The PDK used here is ASAP7 with modified .lib files: the timing, capacitance and power values were changed, while the .lef, .gds and wire RC files are unchanged. All results below are for the modified .lib, and differ from what the original PDK gives.

<file path="src/rtl/arb_pkg.sv">
// Shared types and helpers for the round-robin arbiter slice.
// Provides the arbiter state enum and an index-width helper.
package arb_pkg;

  typedef enum logic {
    IDLE,
    GRANT
  } arb_state_e;

  function automatic int id_w(input int n);
    return (n <= 1) ? 1 : $clog2(n);
  endfunction

endpackage

</file>
<file path="src/rtl/rr_pick.sv">
// Combinational rotating-priority picker.
// Searches req & ~excl starting at ptr, wrapping modulo N.
module rr_pick
  import arb_pkg::*;
#(
  parameter int N  = 4,
  parameter int IW = id_w(N)
) (
  input  logic [N-1:0]  req,
  input  logic [IW-1:0] ptr,
  input  logic [N-1:0]  excl,
  output logic          found,
  output logic [N-1:0]  pick,
  output logic [IW-1:0] idx
);

  logic [N-1:0] cand;
  int           j;

  always_comb begin
    cand  = req & ~excl;
    found = 1'b0;
    pick  = '0;
    idx   = '0;
    j     = 0;
    for (int k = 0; k < N; k++) begin
      j = int'(ptr) + k;
      if (j >= N) j = j - N;
      if (!found && cand[j]) begin
        found   = 1'b1;
        pick[j] = 1'b1;
        idx     = IW'(j);
      end
    end
  end

endmodule

</file>
<file path="src/rtl/rr_arbiter.sv">
// Round-robin arbiter with bounded hold time.
// Grants are registered; a hold expiry hands off and pulses preempt.
module rr_arbiter
  import arb_pkg::*;
#(
  parameter int NUM_AGENTS = 4,
  parameter int MAX_HOLD   = 8,
  parameter int ID_W       = id_w(NUM_AGENTS)
) (
  input  logic                  clk,
  input  logic                  reset,
  input  logic [NUM_AGENTS-1:0] req,
  output logic [NUM_AGENTS-1:0] gnt,
  output logic                  gnt_valid,
  output logic [ID_W-1:0]       gnt_id,
  output logic                  preempt
);

  localparam int HCW = id_w(MAX_HOLD + 1);
  localparam logic [HCW-1:0] HLAST =
    HCW'((MAX_HOLD == 0) ? 0 : MAX_HOLD - 1);
  localparam logic [ID_W-1:0] LAST_ID =
    ID_W'(NUM_AGENTS - 1);

  arb_state_e      state;
  logic [ID_W-1:0] ptr;
  logic [HCW-1:0]  hold_cnt;

  logic                  found;
  logic [NUM_AGENTS-1:0] pick;
  logic [ID_W-1:0]       idx;
  logic [ID_W-1:0]       nxt_ptr;
  logic                  owner_req;
  logic                  expire;

  // Excluding the current owner makes "found" mean "someone else waits".
  rr_pick #(
    .N  (NUM_AGENTS),
    .IW (ID_W)
  ) u_pick (
    .req   (req),
    .ptr   (ptr),
    .excl  (gnt),
    .found (found),
    .pick  (pick),
    .idx   (idx)
  );

  assign nxt_ptr   = (idx == LAST_ID) ? '0 : idx + 1'b1;
  assign owner_req = |(req & gnt);
  assign expire    = (MAX_HOLD != 0) && (hold_cnt == HLAST);

  always_ff @(posedge clk) begin
    if (reset) begin
      state     <= IDLE;
      gnt       <= '0;
      gnt_valid <= 1'b0;
      gnt_id    <= '0;
      preempt   <= 1'b0;
      ptr       <= '0;
      hold_cnt  <= '0;
    end else begin
      preempt <= 1'b0;
      unique case (state)
        IDLE: begin
          if (found) begin
            gnt       <= pick;
            gnt_valid <= 1'b1;
            gnt_id    <= idx;
            ptr       <= nxt_ptr;
            hold_cnt  <= '0;
            state     <= GRANT;
          end
        end
        GRANT: begin
          if (!owner_req || expire) begin
            hold_cnt <= '0;
            if (found) begin
              gnt       <= pick;
              gnt_valid <= 1'b1;
              gnt_id    <= idx;
              ptr       <= nxt_ptr;
              preempt   <= owner_req;
            end else if (!owner_req) begin
              gnt       <= '0;
              gnt_valid <= 1'b0;
              gnt_id    <= '0;
              state     <= IDLE;
            end
          end else if (MAX_HOLD != 0) begin
            hold_cnt <= hold_cnt + 1'b1;
          end
        end
        default: state <= IDLE;
      endcase
    end
  end

endmodule
</file>
<file path="config.mk">
export PLATFORM = asap7
export DESIGN_NAME = rr_arbiter
export DESIGN_NICKNAME = d
export VERILOG_FILES = /design/src/rtl/arb_pkg.sv /design/src/rtl/rr_pick.sv /design/src/rtl/rr_arbiter.sv
export SDC_FILE = /design/constraint.sdc
export NUM_CORES = 1
export LEC_CHECK = 0
export BUFFER_PORTS_ARGS = -buffer_cell BUFx3_ASAP7_75t_R
export CAP_MARGIN = 20
export CORE_MARGIN = 1
export CORE_UTILIZATION = 52
export CORNER = WC
export CTS_BUF_LIST = BUFx8_ASAP7_75t_R
export DETAILED_ROUTE_END_ITERATION = 12
export GPL_TIMING_DRIVEN = 0
export MAX_ROUTING_LAYER = M5
export PLACE_DENSITY = 0.74
export REMOVE_ABC_BUFFERS = 1
export SKIP_CTS_REPAIR_TIMING = 1
export SKIP_LAST_GASP = 1
export SLEW_MARGIN = 20
export SYNTH_ARGS = -nofsm -noshare
export SYNTH_HDL_FRONTEND = slang
export SYNTH_SLANG_ARGS = --single-unit
export WC_NLDM_LIB_FILES = /design/modified/asap7sc7p5t_AO_RVT_SS_nldm_211120.lib /design/modified/asap7sc7p5t_INVBUF_RVT_SS_nldm_220122.lib /design/modified/asap7sc7p5t_OA_RVT_SS_nldm_211120.lib /design/modified/asap7sc7p5t_SIMPLE_RVT_SS_nldm_211120.lib /design/modified/asap7sc7p5t_SEQ_RVT_SS_nldm_220123.lib
</file>
<file path="constraint.sdc">
# times in ps, capacitances in fF
create_clock -name clk -period 710 [get_ports clk]
set_input_delay 71 -clock clk [delete_from_list [all_inputs] [get_ports clk]]
set_output_delay 71 -clock clk [all_outputs]
set_load 10 [all_outputs]
</file>
<file path="asap7_excerpts/config.mk">
# From asap7/config.mk (excerpt)
# The design's config.mk overrides what is set with ?=.
export DONT_USE_CELLS          = *x1p*_ASAP7* *xp*_ASAP7*
export DONT_USE_CELLS          += SDF* ICG*
export MIN_ROUTING_LAYER       ?= M2
export MIN_CLK_ROUTING_LAYER   ?= M4
export MAX_ROUTING_LAYER       ?= M7
</file>
<file path="asap7_excerpts/tech.lef">
# From asap7/lef/asap7_tech_1x_201209.lef (excerpt)
LAYER M2
  TYPE ROUTING ;
  DIRECTION HORIZONTAL ;
  WIDTH 0.018 ;
  PITCH 0.045 0.036 ;
END M2
LAYER M3
  TYPE ROUTING ;
  DIRECTION VERTICAL ;
  PITCH 0.036 ;
  WIDTH 0.018 ;
END M3
LAYER M4
  TYPE ROUTING ;
  DIRECTION HORIZONTAL ;
  PITCH 0.048 ;
  WIDTH 0.024 ;
END M4
LAYER M5
  TYPE ROUTING ;
  DIRECTION VERTICAL ;
  PITCH 0.048 ;
  WIDTH 0.024 ;
END M5
LAYER M6
  TYPE ROUTING ;
  DIRECTION HORIZONTAL ;
  PITCH 0.064 ;
  WIDTH 0.032 ;
END M6
LAYER M7
  TYPE ROUTING ;
  DIRECTION VERTICAL ;
  PITCH 0.064 ;
  WIDTH 0.032 ;
  TYPE ROUTING ;
  DIRECTION VERTICAL ;
END M7
# From asap7/lef/asap7sc7p5t_28_R_1x_220121a.lef (excerpt)
SITE asap7sc7p5t
  CLASS CORE ;
  SIZE 0.054 BY 0.270 ;
END asap7sc7p5t
</file>
<file path="asap7_excerpts/setRC.tcl">
# From asap7/setRC.tcl (excerpt)
# Resistance in kohm and capacitance in fF, per um of wire. Final timing uses extracted values instead.
set_layer_rc -layer M2 -resistance 4.62311E-02 -capacitance 1.84542E-01
set_layer_rc -layer M3 -resistance 3.63251E-02 -capacitance 1.53955E-01
set_layer_rc -layer M4 -resistance 2.03083E-02 -capacitance 1.89434E-01
set_layer_rc -layer M5 -resistance 1.93005E-02 -capacitance 1.71593E-01
set_layer_rc -layer M6 -resistance 1.18619E-02 -capacitance 1.76146E-01
set_layer_rc -layer M7 -resistance 1.25311E-02 -capacitance 1.47030E-01
set_wire_rc -signal -resistance 3.23151E-02 -capacitance 1.73323E-01
set_wire_rc -clock -resistance 5.13971E-02 -capacitance 1.44549E-01
</file>
<file path="asap7_excerpts/modified/cells.lib">
/* modified .lib (not the original values) */
/* Excerpt of the modified library that the flow read. Cells: for some kinds of gate, the type with
   the most instances after synthesis (run 1). It also covers part of the worst setup path after
   synthesis (run 1). Delay tables are given for some arcs of that path, cut to the rows and columns
   near its slews and loads. Of an arc's conditions, only those that set its delay on the path are
   kept. Further tables are examples, with their first few index points only. All files have the
   units and conditions of the first. Other cells, attributes and tables are omitted. */
/* /design/modified/asap7sc7p5t_AO_RVT_SS_nldm_211120.lib (modified) */
library (asap7sc7p5t_AO_RVT_SS_nldm_211120) {
  delay_model : table_lookup;
  capacitive_load_unit (1,ff);
  leakage_power_unit : "1pW";
  time_unit : "1ps";
  voltage_unit : "1V";
  input_threshold_pct_fall : 50;
  input_threshold_pct_rise : 50;
  nom_voltage : 0.63;
  output_threshold_pct_fall : 50;
  output_threshold_pct_rise : 50;
  slew_lower_threshold_pct_fall : 10;
  slew_lower_threshold_pct_rise : 10;
  slew_upper_threshold_pct_fall : 90;
  slew_upper_threshold_pct_rise : 90;
  lu_table_template (delay_template_7x7_x1) {
    variable_1 : input_net_transition;
    variable_2 : total_output_net_capacitance;
  }
  power_lut_template (power_template_7x7_x1) {
    variable_1 : input_transition_time;
    variable_2 : total_output_net_capacitance;
  }
  cell (AO22x1_ASAP7_75t_R) {
    area : 0.13122;
    pin (Y) {
      direction : output;
      function : "(A1 * A2) + (B1 * B2)";
      timing () {
        related_pin : "A1";
        timing_sense : positive_unate;
        timing_type : combinational;
        when : "(A2 * !B1 * B2)";
        cell_fall (delay_template_7x7_x1) {
          index_1 ("40, 80, 160");
          index_2 ("1.44, 2.88");
          values ( \
            "63.8099, 74.2273", \
            "74.5316, 85.1127", \
            "89.3236, 100.439" \
          );
        }
      }
    }
    pin (A1) {
      direction : input;
      capacitance : 0.354363;
    }
    pin (A2) {
      direction : input;
      capacitance : 0.388293;
    }
    pin (B1) {
      direction : input;
      capacitance : 0.377206;
    }
    pin (B2) {
      direction : input;
      capacitance : 0.403289;
    }
  }
  cell (AOI21x1_ASAP7_75t_R) {
    area : 0.11664;
    leakage_power () {
      value : 2459.93;
    }
    pin (Y) {
      direction : output;
      function : "(!A1 * !B) + (!A2 * !B)";
      internal_power () {
        related_pin : "B";
        when : "(!A1 * !A2)";
        rise_power (power_template_7x7_x1) {
          index_1 ("5, 10, 20");
          index_2 ("0.36, 0.72");
          values ( \
            "0.190619, 0.192954", \
            "0.187334, 0.188572", \
            "0.183543, 0.184762" \
          );
        }
      }
    }
    pin (A1) {
      direction : input;
      capacitance : 1.05004;
    }
    pin (A2) {
      direction : input;
      capacitance : 0.903059;
    }
    pin (B) {
      direction : input;
      capacitance : 1.08768;
    }
  }
}
/* /design/modified/asap7sc7p5t_INVBUF_RVT_SS_nldm_220122.lib (modified) */
library (asap7sc7p5t_INVBUF_RVT_SS_nldm_211120) {
  lu_table_template (delay_template_7x7_x1) {
    variable_1 : input_net_transition;
    variable_2 : total_output_net_capacitance;
  }
  cell (BUFx2_ASAP7_75t_R) {
    area : 0.0729;
    leakage_power () {
      value : 3545.49;
    }
    pin (Y) {
      direction : output;
      function : "A";
    }
    pin (A) {
      direction : input;
      capacitance : 0.35455;
    }
  }
  cell (BUFx3_ASAP7_75t_R) {
    area : 0.08748;
    pin (Y) {
      direction : output;
      function : "A";
      timing () {
        related_pin : "A";
        timing_sense : positive_unate;
        timing_type : combinational;
        cell_rise (delay_template_7x7_x1) {
          index_1 ("10, 20, 40");
          index_2 ("1.44, 2.88, 5.76");
          values ( \
            "19.6432, 22.8007, 28.4322", \
            "22.8002, 25.9368, 31.5604", \
            "28.4328, 31.6055, 37.2039" \
          );
        }
      }
    }
    pin (A) {
      direction : input;
      capacitance : 0.411395;
    }
  }
  cell (INVx1_ASAP7_75t_R) {
    area : 0.04374;
    leakage_power () {
      value : 1301.17;
    }
    pin (Y) {
      direction : output;
      function : "!A";
    }
    pin (A) {
      direction : input;
      capacitance : 0.526677;
    }
  }
  cell (INVx2_ASAP7_75t_R) {
    area : 0.05832;
    pin (Y) {
      direction : output;
      function : "!A";
      timing () {
        related_pin : "A";
        timing_sense : negative_unate;
        timing_type : combinational;
        cell_fall (delay_template_7x7_x1) {
          index_1 ("10, 20, 40");
          index_2 ("2.88, 5.76, 11.52");
          values ( \
            "13.0007, 20.0403, 33.9318", \
            "16.7959, 23.8112, 37.7325", \
            "22.8326, 31.5101, 45.5291" \
          );
        }
      }
    }
    pin (A) {
      direction : input;
      capacitance : 1.00952;
    }
  }
}
/* /design/modified/asap7sc7p5t_OA_RVT_SS_nldm_211120.lib (modified) */
library (asap7sc7p5t_OA_RVT_SS_nldm_211120) {
  lu_table_template (delay_template_7x7_x1) {
    variable_1 : input_net_transition;
    variable_2 : total_output_net_capacitance;
  }
  cell (OA211x2_ASAP7_75t_R) {
    area : 0.11664;
    pin (Y) {
      direction : output;
      function : "(A1 * B * C) + (A2 * B * C)";
      timing () {
        related_pin : "A2";
        timing_sense : positive_unate;
        timing_type : combinational;
        cell_fall (delay_template_7x7_x1) {
          index_1 ("20, 40, 80");
          index_2 ("1.44, 2.88, 5.76");
          values ( \
            "50.3547, 56.2118, 65.5413", \
            "55.9197, 61.7764, 71.0919", \
            "67.7231, 73.5652, 82.9059" \
          );
        }
      }
    }
    pin (A1) {
      direction : input;
      capacitance : 0.330338;
    }
    pin (A2) {
      direction : input;
      capacitance : 0.351424;
    }
    pin (B) {
      direction : input;
      capacitance : 0.266408;
    }
    pin (C) {
      direction : input;
      capacitance : 0.273864;
    }
  }
  cell (OA21x2_ASAP7_75t_R) {
    area : 0.10206;
    leakage_power () {
      value : 4242.66;
    }
    pin (Y) {
      direction : output;
      function : "(A1 * B) + (A2 * B)";
    }
    pin (A1) {
      direction : input;
      capacitance : 0.374494;
    }
    pin (A2) {
      direction : input;
      capacitance : 0.396335;
    }
    pin (B) {
      direction : input;
      capacitance : 0.388074;
    }
  }
}
/* /design/modified/asap7sc7p5t_SIMPLE_RVT_SS_nldm_211120.lib (modified) */
library (asap7sc7p5t_SIMPLE_RVT_SS_nldm_211120) {
  lu_table_template (delay_template_7x7_x1) {
    variable_1 : input_net_transition;
    variable_2 : total_output_net_capacitance;
  }
  power_lut_template (power_template_7x7_x1) {
    variable_1 : input_transition_time;
    variable_2 : total_output_net_capacitance;
  }
  cell (AND2x2_ASAP7_75t_R) {
    area : 0.08748;
    leakage_power () {
      value : 2506.89;
    }
    pin (Y) {
      direction : output;
      function : "(A * B)";
      timing () {
        related_pin : "A";
        timing_sense : positive_unate;
        timing_type : combinational;
        cell_rise (delay_template_7x7_x1) {
          index_1 ("5, 10, 20");
          index_2 ("1.44, 2.88");
          values ( \
            "18.9822, 22.7883", \
            "19.9387, 23.743", \
            "21.696, 25.4884" \
          );
        }
      }
      internal_power () {
        related_pin : "B";
        rise_power (power_template_7x7_x1) {
          index_1 ("5, 10, 20");
          index_2 ("1.44, 2.88, 5.76");
          values ( \
            "0.140236, 0.146347, 0.151774", \
            "0.138521, 0.144227, 0.149802", \
            "0.134935, 0.140219, 0.145483" \
          );
        }
      }
    }
    pin (A) {
      direction : input;
      capacitance : 0.393796;
    }
    pin (B) {
      direction : input;
      capacitance : 0.431541;
    }
  }
  cell (NAND2x1_ASAP7_75t_R) {
    area : 0.08748;
    leakage_power () {
      value : 1468.66;
    }
    pin (Y) {
      direction : output;
      function : "(!A) + (!B)";
      timing () {
        related_pin : "A";
        timing_sense : negative_unate;
        timing_type : combinational;
        cell_rise (delay_template_7x7_x1) {
          index_1 ("5, 10");
          index_2 ("0.72, 1.44, 2.88");
          values ( \
            "17.0587, 22.4678, 33.058", \
            "18.9325, 24.388, 35.0222" \
          );
        }
      }
    }
    pin (A) {
      direction : input;
      capacitance : 0.860156;
    }
    pin (B) {
      direction : input;
      capacitance : 0.859733;
    }
  }
  cell (NOR2x1_ASAP7_75t_R) {
    area : 0.08748;
    leakage_power () {
      value : 2069.37;
    }
    pin (Y) {
      direction : output;
      function : "(!A * !B)";
      timing () {
        related_pin : "A";
        timing_sense : negative_unate;
        timing_type : combinational;
        cell_rise (delay_template_7x7_x1) {
          index_1 ("5, 10, 20");
          index_2 ("0.72, 1.44, 2.88");
          values ( \
            "16.0364, 21.384, 31.9625", \
            "17.9133, 23.3006, 33.9226", \
            "21.1625, 26.5901, 37.2767" \
          );
        }
      }
    }
    pin (A) {
      direction : input;
      capacitance : 0.893195;
    }
    pin (B) {
      direction : input;
      capacitance : 0.907871;
    }
  }
  cell (OR3x1_ASAP7_75t_R) {
    area : 0.08748;
    leakage_power () {
      value : 2054.98;
    }
    pin (Y) {
      direction : output;
      function : "(A) + (B) + (C)";
      timing () {
        related_pin : "A";
        timing_sense : positive_unate;
        timing_type : combinational;
        cell_rise (delay_template_7x7_x1) {
          index_1 ("5, 10");
          index_2 ("0.72, 1.44, 2.88");
          values ( \
            "12.513, 15.683, 21.7574", \
            "13.6474, 16.833, 22.936" \
          );
        }
      }
    }
    pin (A) {
      direction : input;
      capacitance : 0.477786;
    }
    pin (B) {
      direction : input;
      capacitance : 0.444486;
    }
    pin (C) {
      direction : input;
      capacitance : 0.444939;
    }
  }
}
/* /design/modified/asap7sc7p5t_SEQ_RVT_SS_nldm_220123.lib (modified) */
library (asap7sc7p5t_SEQ_RVT_SS_nldm_220123) {
  lu_table_template (delay_template_7x7) {
    variable_1 : input_net_transition;
    variable_2 : total_output_net_capacitance;
  }
  power_lut_template (passive_power_template_7x1) {
    variable_1 : input_transition_time;
  }
  cell (DFFHQNx1_ASAP7_75t_R) {
    area : 0.2916;
    leakage_power () {
      value : 6076.1;
    }
    pin (QN) {
      direction : output;
      function : "IQN";
      timing () {
        related_pin : "CLK";
        timing_sense : non_unate;
        timing_type : rising_edge;
        cell_rise (delay_template_7x7) {
          index_1 ("5, 10, 20");
          index_2 ("2.88, 5.76, 11.52");
          values ( \
            "57.8804, 71.6027, 96.3021", \
            "59.0554, 72.7753, 97.4766", \
            "61.4413, 75.1667, 99.8627" \
          );
        }
      }
    }
    pin (CLK) {
      direction : input;
      capacitance : 0.312647;
      internal_power () {
        when : "(!D * !QN)";
        fall_power (passive_power_template_7x1) {
          index_1 ("5, 10");
          values ( \
            "0.261755, 0.260535" \
          );
        }
      }
    }
    pin (D) {
      direction : input;
      capacitance : 0.367308;
    }
    ff (IQN,IQNN) {
      clocked_on : "CLK";
      next_state : "!D";
    }
  }
}
</file>
Results with the modified .lib:
# ---- Use of the excerpt's cells after synthesis (run 1)
# cell_type n total_area_um2
set synth_cells_by_type {}
lappend synth_cells_by_type {DFFHQNx1 15 4.374}
lappend synth_cells_by_type {INVx1 13 0.569}
lappend synth_cells_by_type {AOI21x1 7 0.816}
lappend synth_cells_by_type {AND2x2 7 0.612}
lappend synth_cells_by_type {NAND2x1 7 0.612}
lappend synth_cells_by_type {OR3x1 7 0.612}
lappend synth_cells_by_type {OA21x2 5 0.510}
lappend synth_cells_by_type {BUFx2 5 0.364}
lappend synth_cells_by_type {INVx2 4 0.233}
lappend synth_cells_by_type {AO22x1 2 0.262}
lappend synth_cells_by_type {OA211x2 2 0.233}
lappend synth_cells_by_type {BUFx3 2 0.175}
lappend synth_cells_by_type {NOR2x1 2 0.175}
lappend synth_cells_by_type {{other types (14)} 25 2.989}
lappend synth_cells_by_type {total 103 12.539}

# ---- Slew, load and delay along the worst setup path after synthesis (run 1)
# OpenSTA, ideal clock, no wires.
dict set report synth_path_start {
  path_type {flip-flop to flip-flop}
  launch_clock_arrival_ps 0.0
}
# cell_type pins edges input_transition_ps load_fF cell_delay_ps
set synth_arcs {}
lappend synth_arcs {DFFHQNx1 {CLK -> QN} {rise -> rise} 0.0 3.07 57.6}
lappend synth_arcs {INVx2 {A -> Y} {rise -> fall} 39.9 11.18 44.7}
lappend synth_arcs {AO22x1 {A1 -> Y} {fall -> fall} 59.8 1.83 72.0}
lappend synth_arcs {OA211x2 {A2 -> Y} {fall -> fall} 35.6 0.82 52.2}
lappend synth_arcs {OA21x2 {A2 -> Y} {fall -> fall} 20.5 1.68 39.6}
lappend synth_arcs {BUFx6f {A -> Y} {fall -> fall} 18.3 6.20 26.9}
lappend synth_arcs {NOR2x1 {A -> Y} {fall -> rise} 14.9 1.20 23.1}
lappend synth_arcs {OA21x2 {A1 -> Y} {rise -> rise} 33.3 0.41 34.0}
lappend synth_arcs {BUFx3 {A -> Y} {rise -> rise} 12.2 0.37 18.0}
dict set report synth_path_end {
  t_arrival_ps 368.0
  required_ps 692.6
  path_slack_ps 324.7
}

Results with the modified .lib:
==> results.toml, run 1 <==
[run_status]
run_status = "finished clean"

[floorplan]
die_h_um = 6.91
rows = 17
ios = 14
initial_core_util_pct = 56.2
dieArea_um2 = 47.7
core_area_um2 = 22.3
dieWidth_um = 6.91

[route]
vias_per_cell = 6.15
wl_per_cell_um = 1.40
totalWireLength_um = 205
ant_nets = 0
vias = 898
drt_iter0_markers = 9
drt_pass1_iterations = 2
drc = 0

[placement]
gp_congestion = 0.555
place_inst = 142
hpwlAfterDp_um = 155
port_buffers = 13

[sta]
period_minus_slack_ps = 350
fin_crit_sh_pct = 49.4
final_hold_viol_count = 0
grt_setup_unrepaired = "no"
hold_ws_ps = 54.9
setup_viol = 0
final.setup_skew_ps = 2.16
maxSlewHeadroom_pct = 79.0
setup-tns-final_ps = 0
max_freq_mhz = 2850
drv_slew = 0
tightest_slew_ps = 67.1

[power]
p_sw_w = 0.0000393
clkPwrFrac_pct = 17.4
cellPowerDensity_nw_per_um2 = 5340
peakVddDrop_uv = 2450
leakagePower_nw = 298
p_int_w = 0.0000383
pwr-share-seq_pct = 27.6
pwr-share-comb_pct = 55.0
swShare_pct = 50.5

[critical_path]
critical_path.top_delay_family = "compound AO/OA/AOI/OAI gates"
cp_max_fo = 4
path_cells = "NAND2x2 > AO33x2 > AO22x2 > AO21x1 > NOR2x1 > OA21x2"
regToRegStartpoint = "gnt[3]$_SDFFE_PP0P_"
max_stage_delay_ps = 74
cp.required_ps = 749
ff2ff_path_depth = 6
start_kind = "flop"
endpoint_kind = "flop"
timing.rr.end = "gnt_id[0]$_SDFFE_PP0P_"
cp.arrival_ps = 390
worst-r2r-setup-slack_ps = 360
cp_slowest_cell = "AO33x2"
cp_num_buf_inv = 0
crit_type = "reg2reg"

[clocking]
clock-sinks = 15
cts_buffer_depth = 2
cts-htree-levels = 1
numCtsBuffers = 3
worstSkewPairLatency_ps = 50
clock_tree.root_cell = "BUFx8"
clk_pin_slew_worst_paths_ps = 16
tritoncts = "built"

[logic_synthesis]
synth_comb_area_leader = "compound AO/OA/AOI/OAI gates"
synthSimpleGateAreaFrac_pct = 23.8
synth_cell_types = 27
ys_seq_area_share_pct = 34.9
synth.avg_cell_area_um2 = 0.122
synth_xor_area_share_pct = 0
synth.top_cell.area_share_pct = 34.9
synth-seq-cells = 15
synth_compound_area_share_pct = 29.4
synth.area.top_cells = "DFFHQNx1, AOI21x1, AND2x2"
synth_area_leader_cell = "DFFHQNx1"
postSynthCellCount = 103
syn_area_um2 = 12.5
yosysWarnings = 1
synth-adder-area-share_pct = 0

[final_layout]
syn_to_final_growth_pct = 16.3
antenna_cells = 0
utilization_pct = 65.4
nets = 119
most-common-layout-cells = "DFFHQNx1, INVx1, BUFx3"
fill_cells = 128
final_cells = 146
final_common_cell = "DFFHQNx1"
drive_gt1_share_pct = 37.5

[global_route]
grt_use_total_pct = 7.15
grt_max_degree = 12
grt_pass1_vias = 833
grt_pass1_wl_um = 340
grt_overflow = 0

[job]
max_cap_viol_count = 0

[hold_path]
min_path_cells = 2
hp-start = "reset"
hold_path_end = "state$_SDFF_PP0_"
hold_path.class = "in2reg"
-- cell usage after synthesis, drive strengths merged --
cell     n
NOR2     2
NOR3     1
AND3     2
BUF      8
AO33     2
OA21     5
OR3      7
AO21     4
OR4      2
INV     17
DFFHQN  15
AO22     3
OAI21    3
AOI21    7
AOI22    1
AOI211   2
OA211    2
NAND2    8
AO32     2
OR2      2
AND2     7
AND4     1
-- layer usage --
layer / track usage (%) / up-vias / routed length, um
M7: - / - / 0
M1: - / 366 / -
M3: 10.4 / 47 / 92
M6: - / 0 / 0
M5: 1.75 / 0 / 5
M2: 13.0 / 476 / 94
M4: 1.63 / 9 / 13
-- flip-flops by register name, indices dropped and copies added, names as in the netlist --
name / count
gnt_id: 2
state: 1
ptr: 2
hold_cnt: 4
gnt_valid: 1
preempt: 1
gnt: 4
-- kinds of logic after synthesis --
family                 count (synthesis)
DFF                                   15
and+or+nand+nor                       32
buffers and inverters                 25
AOI/OAI and AO/OA                     31
-- worst max path at each step --
stage,startpoint,endpoint,slack (ps),cells past startpoint
3_5_place_dp,req[3],gnt_id[0]$_SDFFE_PP0P_,333,7
5_1_grt,gnt[3]$_SDFFE_PP0P_,ptr[1]$_SDFFE_PP0P_,348,6
2_1_floorplan,gnt[3]$_SDFFE_PP0P_,gnt_id[1]$_SDFFE_PP0P_,346,6
6_report,gnt[3]$_SDFFE_PP0P_,gnt_id[0]$_SDFFE_PP0P_,360,6
4_1_cts,gnt[3]$_SDFFE_PP0P_,ptr[1]$_SDFFE_PP0P_,360,6
3_3_place_gp,req[3],gnt_id[0]$_SDFFE_PP0P_,331,7
-- power by group through the flow --
stage          registers [W]  logic [W]  clock network (W)
2_1_floorplan      0.0000210  0.0000362                  0
3_3_place_gp       0.0000216  0.0000425                  0
3_5_place_dp       0.0000218  0.0000425                  0
4_1_cts            0.0000215  0.0000429          0.0000136
5_1_grt            0.0000220  0.0000446          0.0000144
6_report           0.0000215  0.0000428          0.0000136
-- through the flow --
stage | total power [W] | setup WS, ps | cell area (um2)
floorplan | 0.0000572 | 346 | 11.9
global placement | 0.0000641 | 331 | 14.0
detailed placement | 0.0000643 | 333 | 14.0
CTS | 0.0000780 | 360 | 14.6
global route | 0.0000809 | 348 | 14.6
finish | 0.0000779 | 360 | 14.6
-- area by class of cell --
class                           count  area [um2]  area share, %
Clock buffer                        3       0.525           3.60
Inverter                           17       0.802           5.50
Multi-Input combinational cell     63        6.68           45.8
Sequential cell                    15        4.37           30.0
Tap cell                           34       0.991           6.80
Timing Repair Buffer               13        1.14           7.80
Clock inverter                      1      0.0729          0.500
(Power assumes the default switching activity.)
==> inputs of run 2 (changes only) <==
==> constraint.sdc (replaced) <==
# times in ps, capacitances in fF
create_clock -name clk -period 330 [get_ports clk]
set_input_delay 33 -clock clk [delete_from_list [all_inputs] [get_ports clk]]
set_output_delay 33 -clock clk [all_outputs]
set_load 10 [all_outputs]
Results with the modified .lib:
==> results.toml, run 2 (synthesis gave the netlist of run 1 again) <==
[placement]
port_buffers = 13
hpwlAfterDp_um = 155
post-place-ws_ps = -21.8
gp_congestion = 0.555
place_inst = 142

[route]
wl_per_cell_um = 1.43
drt_pass1_iterations = 4
totalWireLength_um = 214
vias_per_cell = 5.85
ant_nets = 0
vias = 878
drt_iter0_markers = 22
drc = 0

[hold_path]
hp-start = "reset"
min_path_cells = 2
hold_path_end = "state$_SDFF_PP0_"
hold_path.class = "in2reg"

[critical_path]
cp_max_fo = 4
path_cells = "NAND2x2 > AO33x2 > AO22x2 > AO21x1 > NOR2x1 > OA21x2"
start_kind = "flop"
ff2ff_path_depth = 6
cp_slowest_cell = "AO33x2"
endpoint_kind = "flop"
cp.required_ps = 369
cp.arrival_ps = 389
regToRegStartpoint = "gnt[3]$_SDFFE_PP0P_"
worst-r2r-setup-slack_ps = -20
max_stage_delay_ps = 75
cp_num_buf_inv = 0
timing.rr.end = "gnt_id[0]$_SDFFE_PP0P_"
critical_path.top_delay_family = "compound AO/OA/AOI/OAI gates"
crit_type = "reg2reg"

[run_status]
run_status = "finished, violations left"
violations = "negative setup slack"

[floorplan]
die_h_um = 6.91
dieArea_um2 = 47.7
initial_core_util_pct = 56.2
core_area_um2 = 22.3
ios = 14
rows = 17
dieWidth_um = 6.91

[global_route]
grt_pass1_vias = 833
grt_use_total_pct = 7.15
grt_max_degree = 12
grt_pass1_wl_um = 340
grt_overflow = 0

[clocking]
worstSkewPairLatency_ps = 50
tritoncts = "built"
numCtsBuffers = 3
cts_buffer_depth = 2
cts-htree-levels = 1
clock_tree.root_cell = "BUFx8"
clock-sinks = 15
clk_pin_slew_worst_paths_ps = 16

[sta]
final_hold_viol_count = 0
fin_crit_sh_pct = 106
final.setup_skew_ps = 1.77
period_minus_slack_ps = 350
tightest_slew_ps = 59.2
drv_slew = 0
maxSlewHeadroom_pct = 81.5
max_freq_mhz = 2860
setup_viol = 6
setup_ws_ps = -19.8
grt_setup_unrepaired = "yes"

[power]
fin_total_pwr_w = 0.000176
peakVddDrop_uv = 5460
leakagePower_nw = 323
cellPowerDensity_nw_per_um2 = 11600

[job]
max_cap_viol_count = 0

[final_layout]
reg.largest.list = "gnt: 4 flops, hold_cnt: 4 flops"
drive_gt1_share_pct = 42.2
antenna_cells = 0
multi_input_area_um2 = 6.87
final_cells = 150
seq_area_um2 = 4.37
most-common-layout-cells = "DFFHQNx1, INVx1, BUFx3"
nets = 123
fill_cells = 120
final_common_cell = "DFFHQNx1"
syn_to_final_growth_pct = 21.3
==> run 2: changes by cell type in the layout (fill, tap and decap cells not counted) <==
cell / change
NOR2x1: -1
OA21x2: +1
BUFx6f: +3
NOR2x2: +1
AO22x2: +2
AO22x1: -2
==> run 2: worst max path at each step <==
stage / slack (ps) / endpoint / cells past startpoint / from
6_report: -20 / gnt_id[0]$_SDFFE_PP0P_ / 6 / gnt[3]$_SDFFE_PP0P_
5_1_grt: -29 / gnt_id[0]$_SDFFE_PP0P_ / 6 / gnt[3]$_SDFFE_PP0P_
4_1_cts: -20 / ptr[1]$_SDFFE_PP0P_ / 6 / gnt[3]$_SDFFE_PP0P_
3_5_place_dp: -22 / gnt_id[0]$_SDFFE_PP0P_ / 6 / gnt[3]$_SDFFE_PP0P_
3_3_place_gp: -23 / gnt_id[0]$_SDFFE_PP0P_ / 6 / gnt[3]$_SDFFE_PP0P_
2_1_floorplan: -34 / gnt_id[1]$_SDFFE_PP0P_ / 6 / gnt[3]$_SDFFE_PP0P_
==> run 2: final cells by class <==
cell class,count,share of cell area (%)
multi-input combinational,64,45.2
clock inverter,1,0.479
inverter,17,5.27
tap,34,6.52
clock buffer,3,3.45
sequential,15,28.8
timing repair buffer,16,10.4
==> run 2: routing by layer <==
metal,global-route usage (%),vias up,wire [um],part of all wire [%]
M1,-,376,-,-
M2,13.0,446,94,44
M3,10.4,47,99,46
M4,1.63,9,15,7.0
M5,1.75,0,4,1.9
M6,-,0,0,0
M7,-,-,0,0
==> run 2: power by group <==
group	total (W)	internal, W	leakage, nW	switching, W
Clock	0.0000289	0.0000165	20.6	0.0000123
Combinational	0.000102	0.0000365	224	0.0000649
Sequential	0.0000456	0.0000352	78.9	0.0000103
Total	0.000176	0.0000882	323	0.0000875
==> run 2: stage by stage <==
step / hold slack [ps] / setup TNS (ps) / instance area (um2) / utilization [%]
2_1_floorplan: 30.2 / -213 / 11.9 / -
3_3_place_gp: 56.1 / -90.9 / 14.0 / 62.7
3_5_place_dp: 56.8 / -103 / 14.0 / 62.7
4_1_cts: 18.0 / -103 / 14.6 / 65.4
5_1_grt: 20.1 / -128 / 15.2 / 68.2
6_report: 17.8 / -69.0 / 15.2 / 68.2
==> run 2: worst reg2reg max path, stage delays in order (launching register included) <==
cell and delay [ps]:
DFFHQNx1 63, NAND2x2 27, AO33x2 75, AO22x2 55
AO21x1 55, NOR2x1 29, OA21x2 35
==> inputs of run 3 (changes only) <==
--- a/config.mk
+++ b/config.mk
@@ -7,14 +7,16 @@
 export LEC_CHECK = 0
 export BUFFER_PORTS_ARGS = -buffer_cell BUFx3_ASAP7_75t_R
 export CAP_MARGIN = 20
+export CELL_PAD_IN_SITES_DETAIL_PLACEMENT = 1
+export CELL_PAD_IN_SITES_GLOBAL_PLACEMENT = 2
 export CORE_MARGIN = 1
-export CORE_UTILIZATION = 52
+export CORE_UTILIZATION = 37
 export CORNER = WC
 export CTS_BUF_LIST = BUFx8_ASAP7_75t_R
 export DETAILED_ROUTE_END_ITERATION = 12
 export GPL_TIMING_DRIVEN = 0
 export MAX_ROUTING_LAYER = M5
-export PLACE_DENSITY = 0.74
+export PLACE_DENSITY = 0.81
 export REMOVE_ABC_BUFFERS = 1
 export SKIP_CTS_REPAIR_TIMING = 1
 export SKIP_LAST_GASP = 1
Results with the modified .lib:
==> results.toml, run 3 (synthesis gave the netlist of run 1 again) <==
[final_layout]
final_common_cell = "DFFHQNx1"
reg.largest.list = "gnt: 4 flops, hold_cnt: 4 flops"
syn_to_final_growth_pct = 28.4
most-common-layout-cells = "DFFHQNx1, INVx1, BUFx3"
nets = 127
fill_cells = 230
drive_gt1_share_pct = 45.0
antenna_cells = 0

[sta]
setup_ws_ps = -21.2
maxSlewHeadroom_pct = 81.4
tightest_slew_ps = 59.5
setup-tns-final_ps = -82.3
period_minus_slack_ps = 351
max_freq_mhz = 2850
setup_viol = 7
drv_slew = 0
final.setup_skew_ps = 1.62
fin_crit_sh_pct = 106
final_hold_viol_count = 0
grt_setup_unrepaired = "yes"

[placement]
port_buffers = 13
post-place-ws_ps = -24.9
gp_congestion = 0.508
hpwlAfterDp_um = 176

[run_status]
run_status = "finished, violations left"
violations = "negative setup slack"

[clocking]
clock_tree.root_cell = "BUFx8"
cts-htree-levels = 1
clock-sinks = 15
worstSkewPairLatency_ps = 50
cts_buffer_depth = 2
tritoncts = "built"
numCtsBuffers = 3
clk_pin_slew_worst_paths_ps = 16

[global_route]
grt_pass1_wl_um = 392
grt_use_total_pct = 6.80
grt_overflow = 0
grt_pass1_vias = 940
grt_max_degree = 12

[hold_path]
hold_path.class = "in2reg"
hp-start = "reset"

[job]
max_cap_viol_count = 0

[floorplan]
die_h_um = 7.82
ios = 14
rows = 21
initial_core_util_pct = 38.3
dieWidth_um = 7.82
dieArea_um2 = 61.2
core_area_um2 = 32.8

[critical_path]
start_kind = "flop"
crit_type = "reg2reg"
endpoint_kind = "flop"
cp_max_fo = 4
regToRegStartpoint = "gnt[3]$_SDFFE_PP0P_"
cp.required_ps = 369
cp.arrival_ps = 390
crit_start = "gnt[3]$_SDFFE_PP0P_"

[power]
p_sw_w = 0.0000909
swShare_pct = 49.3
pwr-share-seq_pct = 25.1
clkPwrFrac_pct = 15.4
leakagePower_nw = 364
pwr-share-comb_pct = 59.5
p_int_w = 0.0000930
peakVddDrop_uv = 6940
cellPowerDensity_nw_per_um2 = 11400
fin_total_pwr_w = 0.000184

[route]
vias_per_cell = 5.77
vias = 934
ant_nets = 0
drt_pass1_iterations = 2
wl_per_cell_um = 1.59
drc = 0
totalWireLength_um = 257
drt_iter0_markers = 20
[run 3: worst paths after layout]
check                                                end  slack (ps)  cells after the start
worst max-delay path              gnt_id[0]$_SDFFE_PP0P_         -21                      6
worst min-delay path              gnt_valid$_SDFFE_PP0P_          19                      2
worst max register to register    gnt_id[0]$_SDFFE_PP0P_         -21                      6
worst min register to register  hold_cnt[3]$_SDFFE_PP0P_          60                      2
[run 3: stage by stage]
step	util [%]	instances	area (um2)	hold slack [ps]
floorplan	-	95	11.9	30.2
global placement	43.4	150	14.2	56.2
detailed placement	43.4	150	14.2	57.2
CTS	45.2	154	14.8	20.8
global route	49.1	162	16.1	21.5
finish	49.1	162	16.1	19.4
[run 3: metal layers]
metal	share of wire, %	routed length, um	GRT usage [%]	up-vias
M7	0	0	-	-
M5	4.3	11	2.09	0
M3	47	122	10.7	40
M4	7.4	19	1.81	14
M2	40	103	10.9	496
M1	-	-	-	384
M6	0	0	-	0
[run 3: power groups by stage]
stage | Sequential [W] | Clock (W) | Combinational (W)
after global placement | 0.0000464 | 0 | 0.0000924
after CTS | 0.0000461 | 0.0000287 | 0.0000934
after floorplan | 0.0000450 | 0 | 0.0000777
after detailed placement | 0.0000466 | 0 | 0.0000928
final | 0.0000462 | 0.0000283 | 0.000110
after global routing | 0.0000470 | 0.0000304 | 0.000115
[run 3: cell type report]
class	instances	area, um2	share of cell area, %
multi-input cells	64	6.93	43.0
flip-flops and latches	15	4.37	27.2
repair buffers	20	2.16	13.4
well taps	42	1.22	7.61
inverters	17	0.831	5.16
clock buffers	3	0.525	3.26
clock inverters	1	0.0583	0.362
[run 3: worst max-delay path: stages (launching register included)]
cell and delay [ps]:
DFFHQNx1 63, NAND2x2 27, AO33x2 75, AO22x2 56, AO21x1 54, NOR2x1 30
OA21x2 35
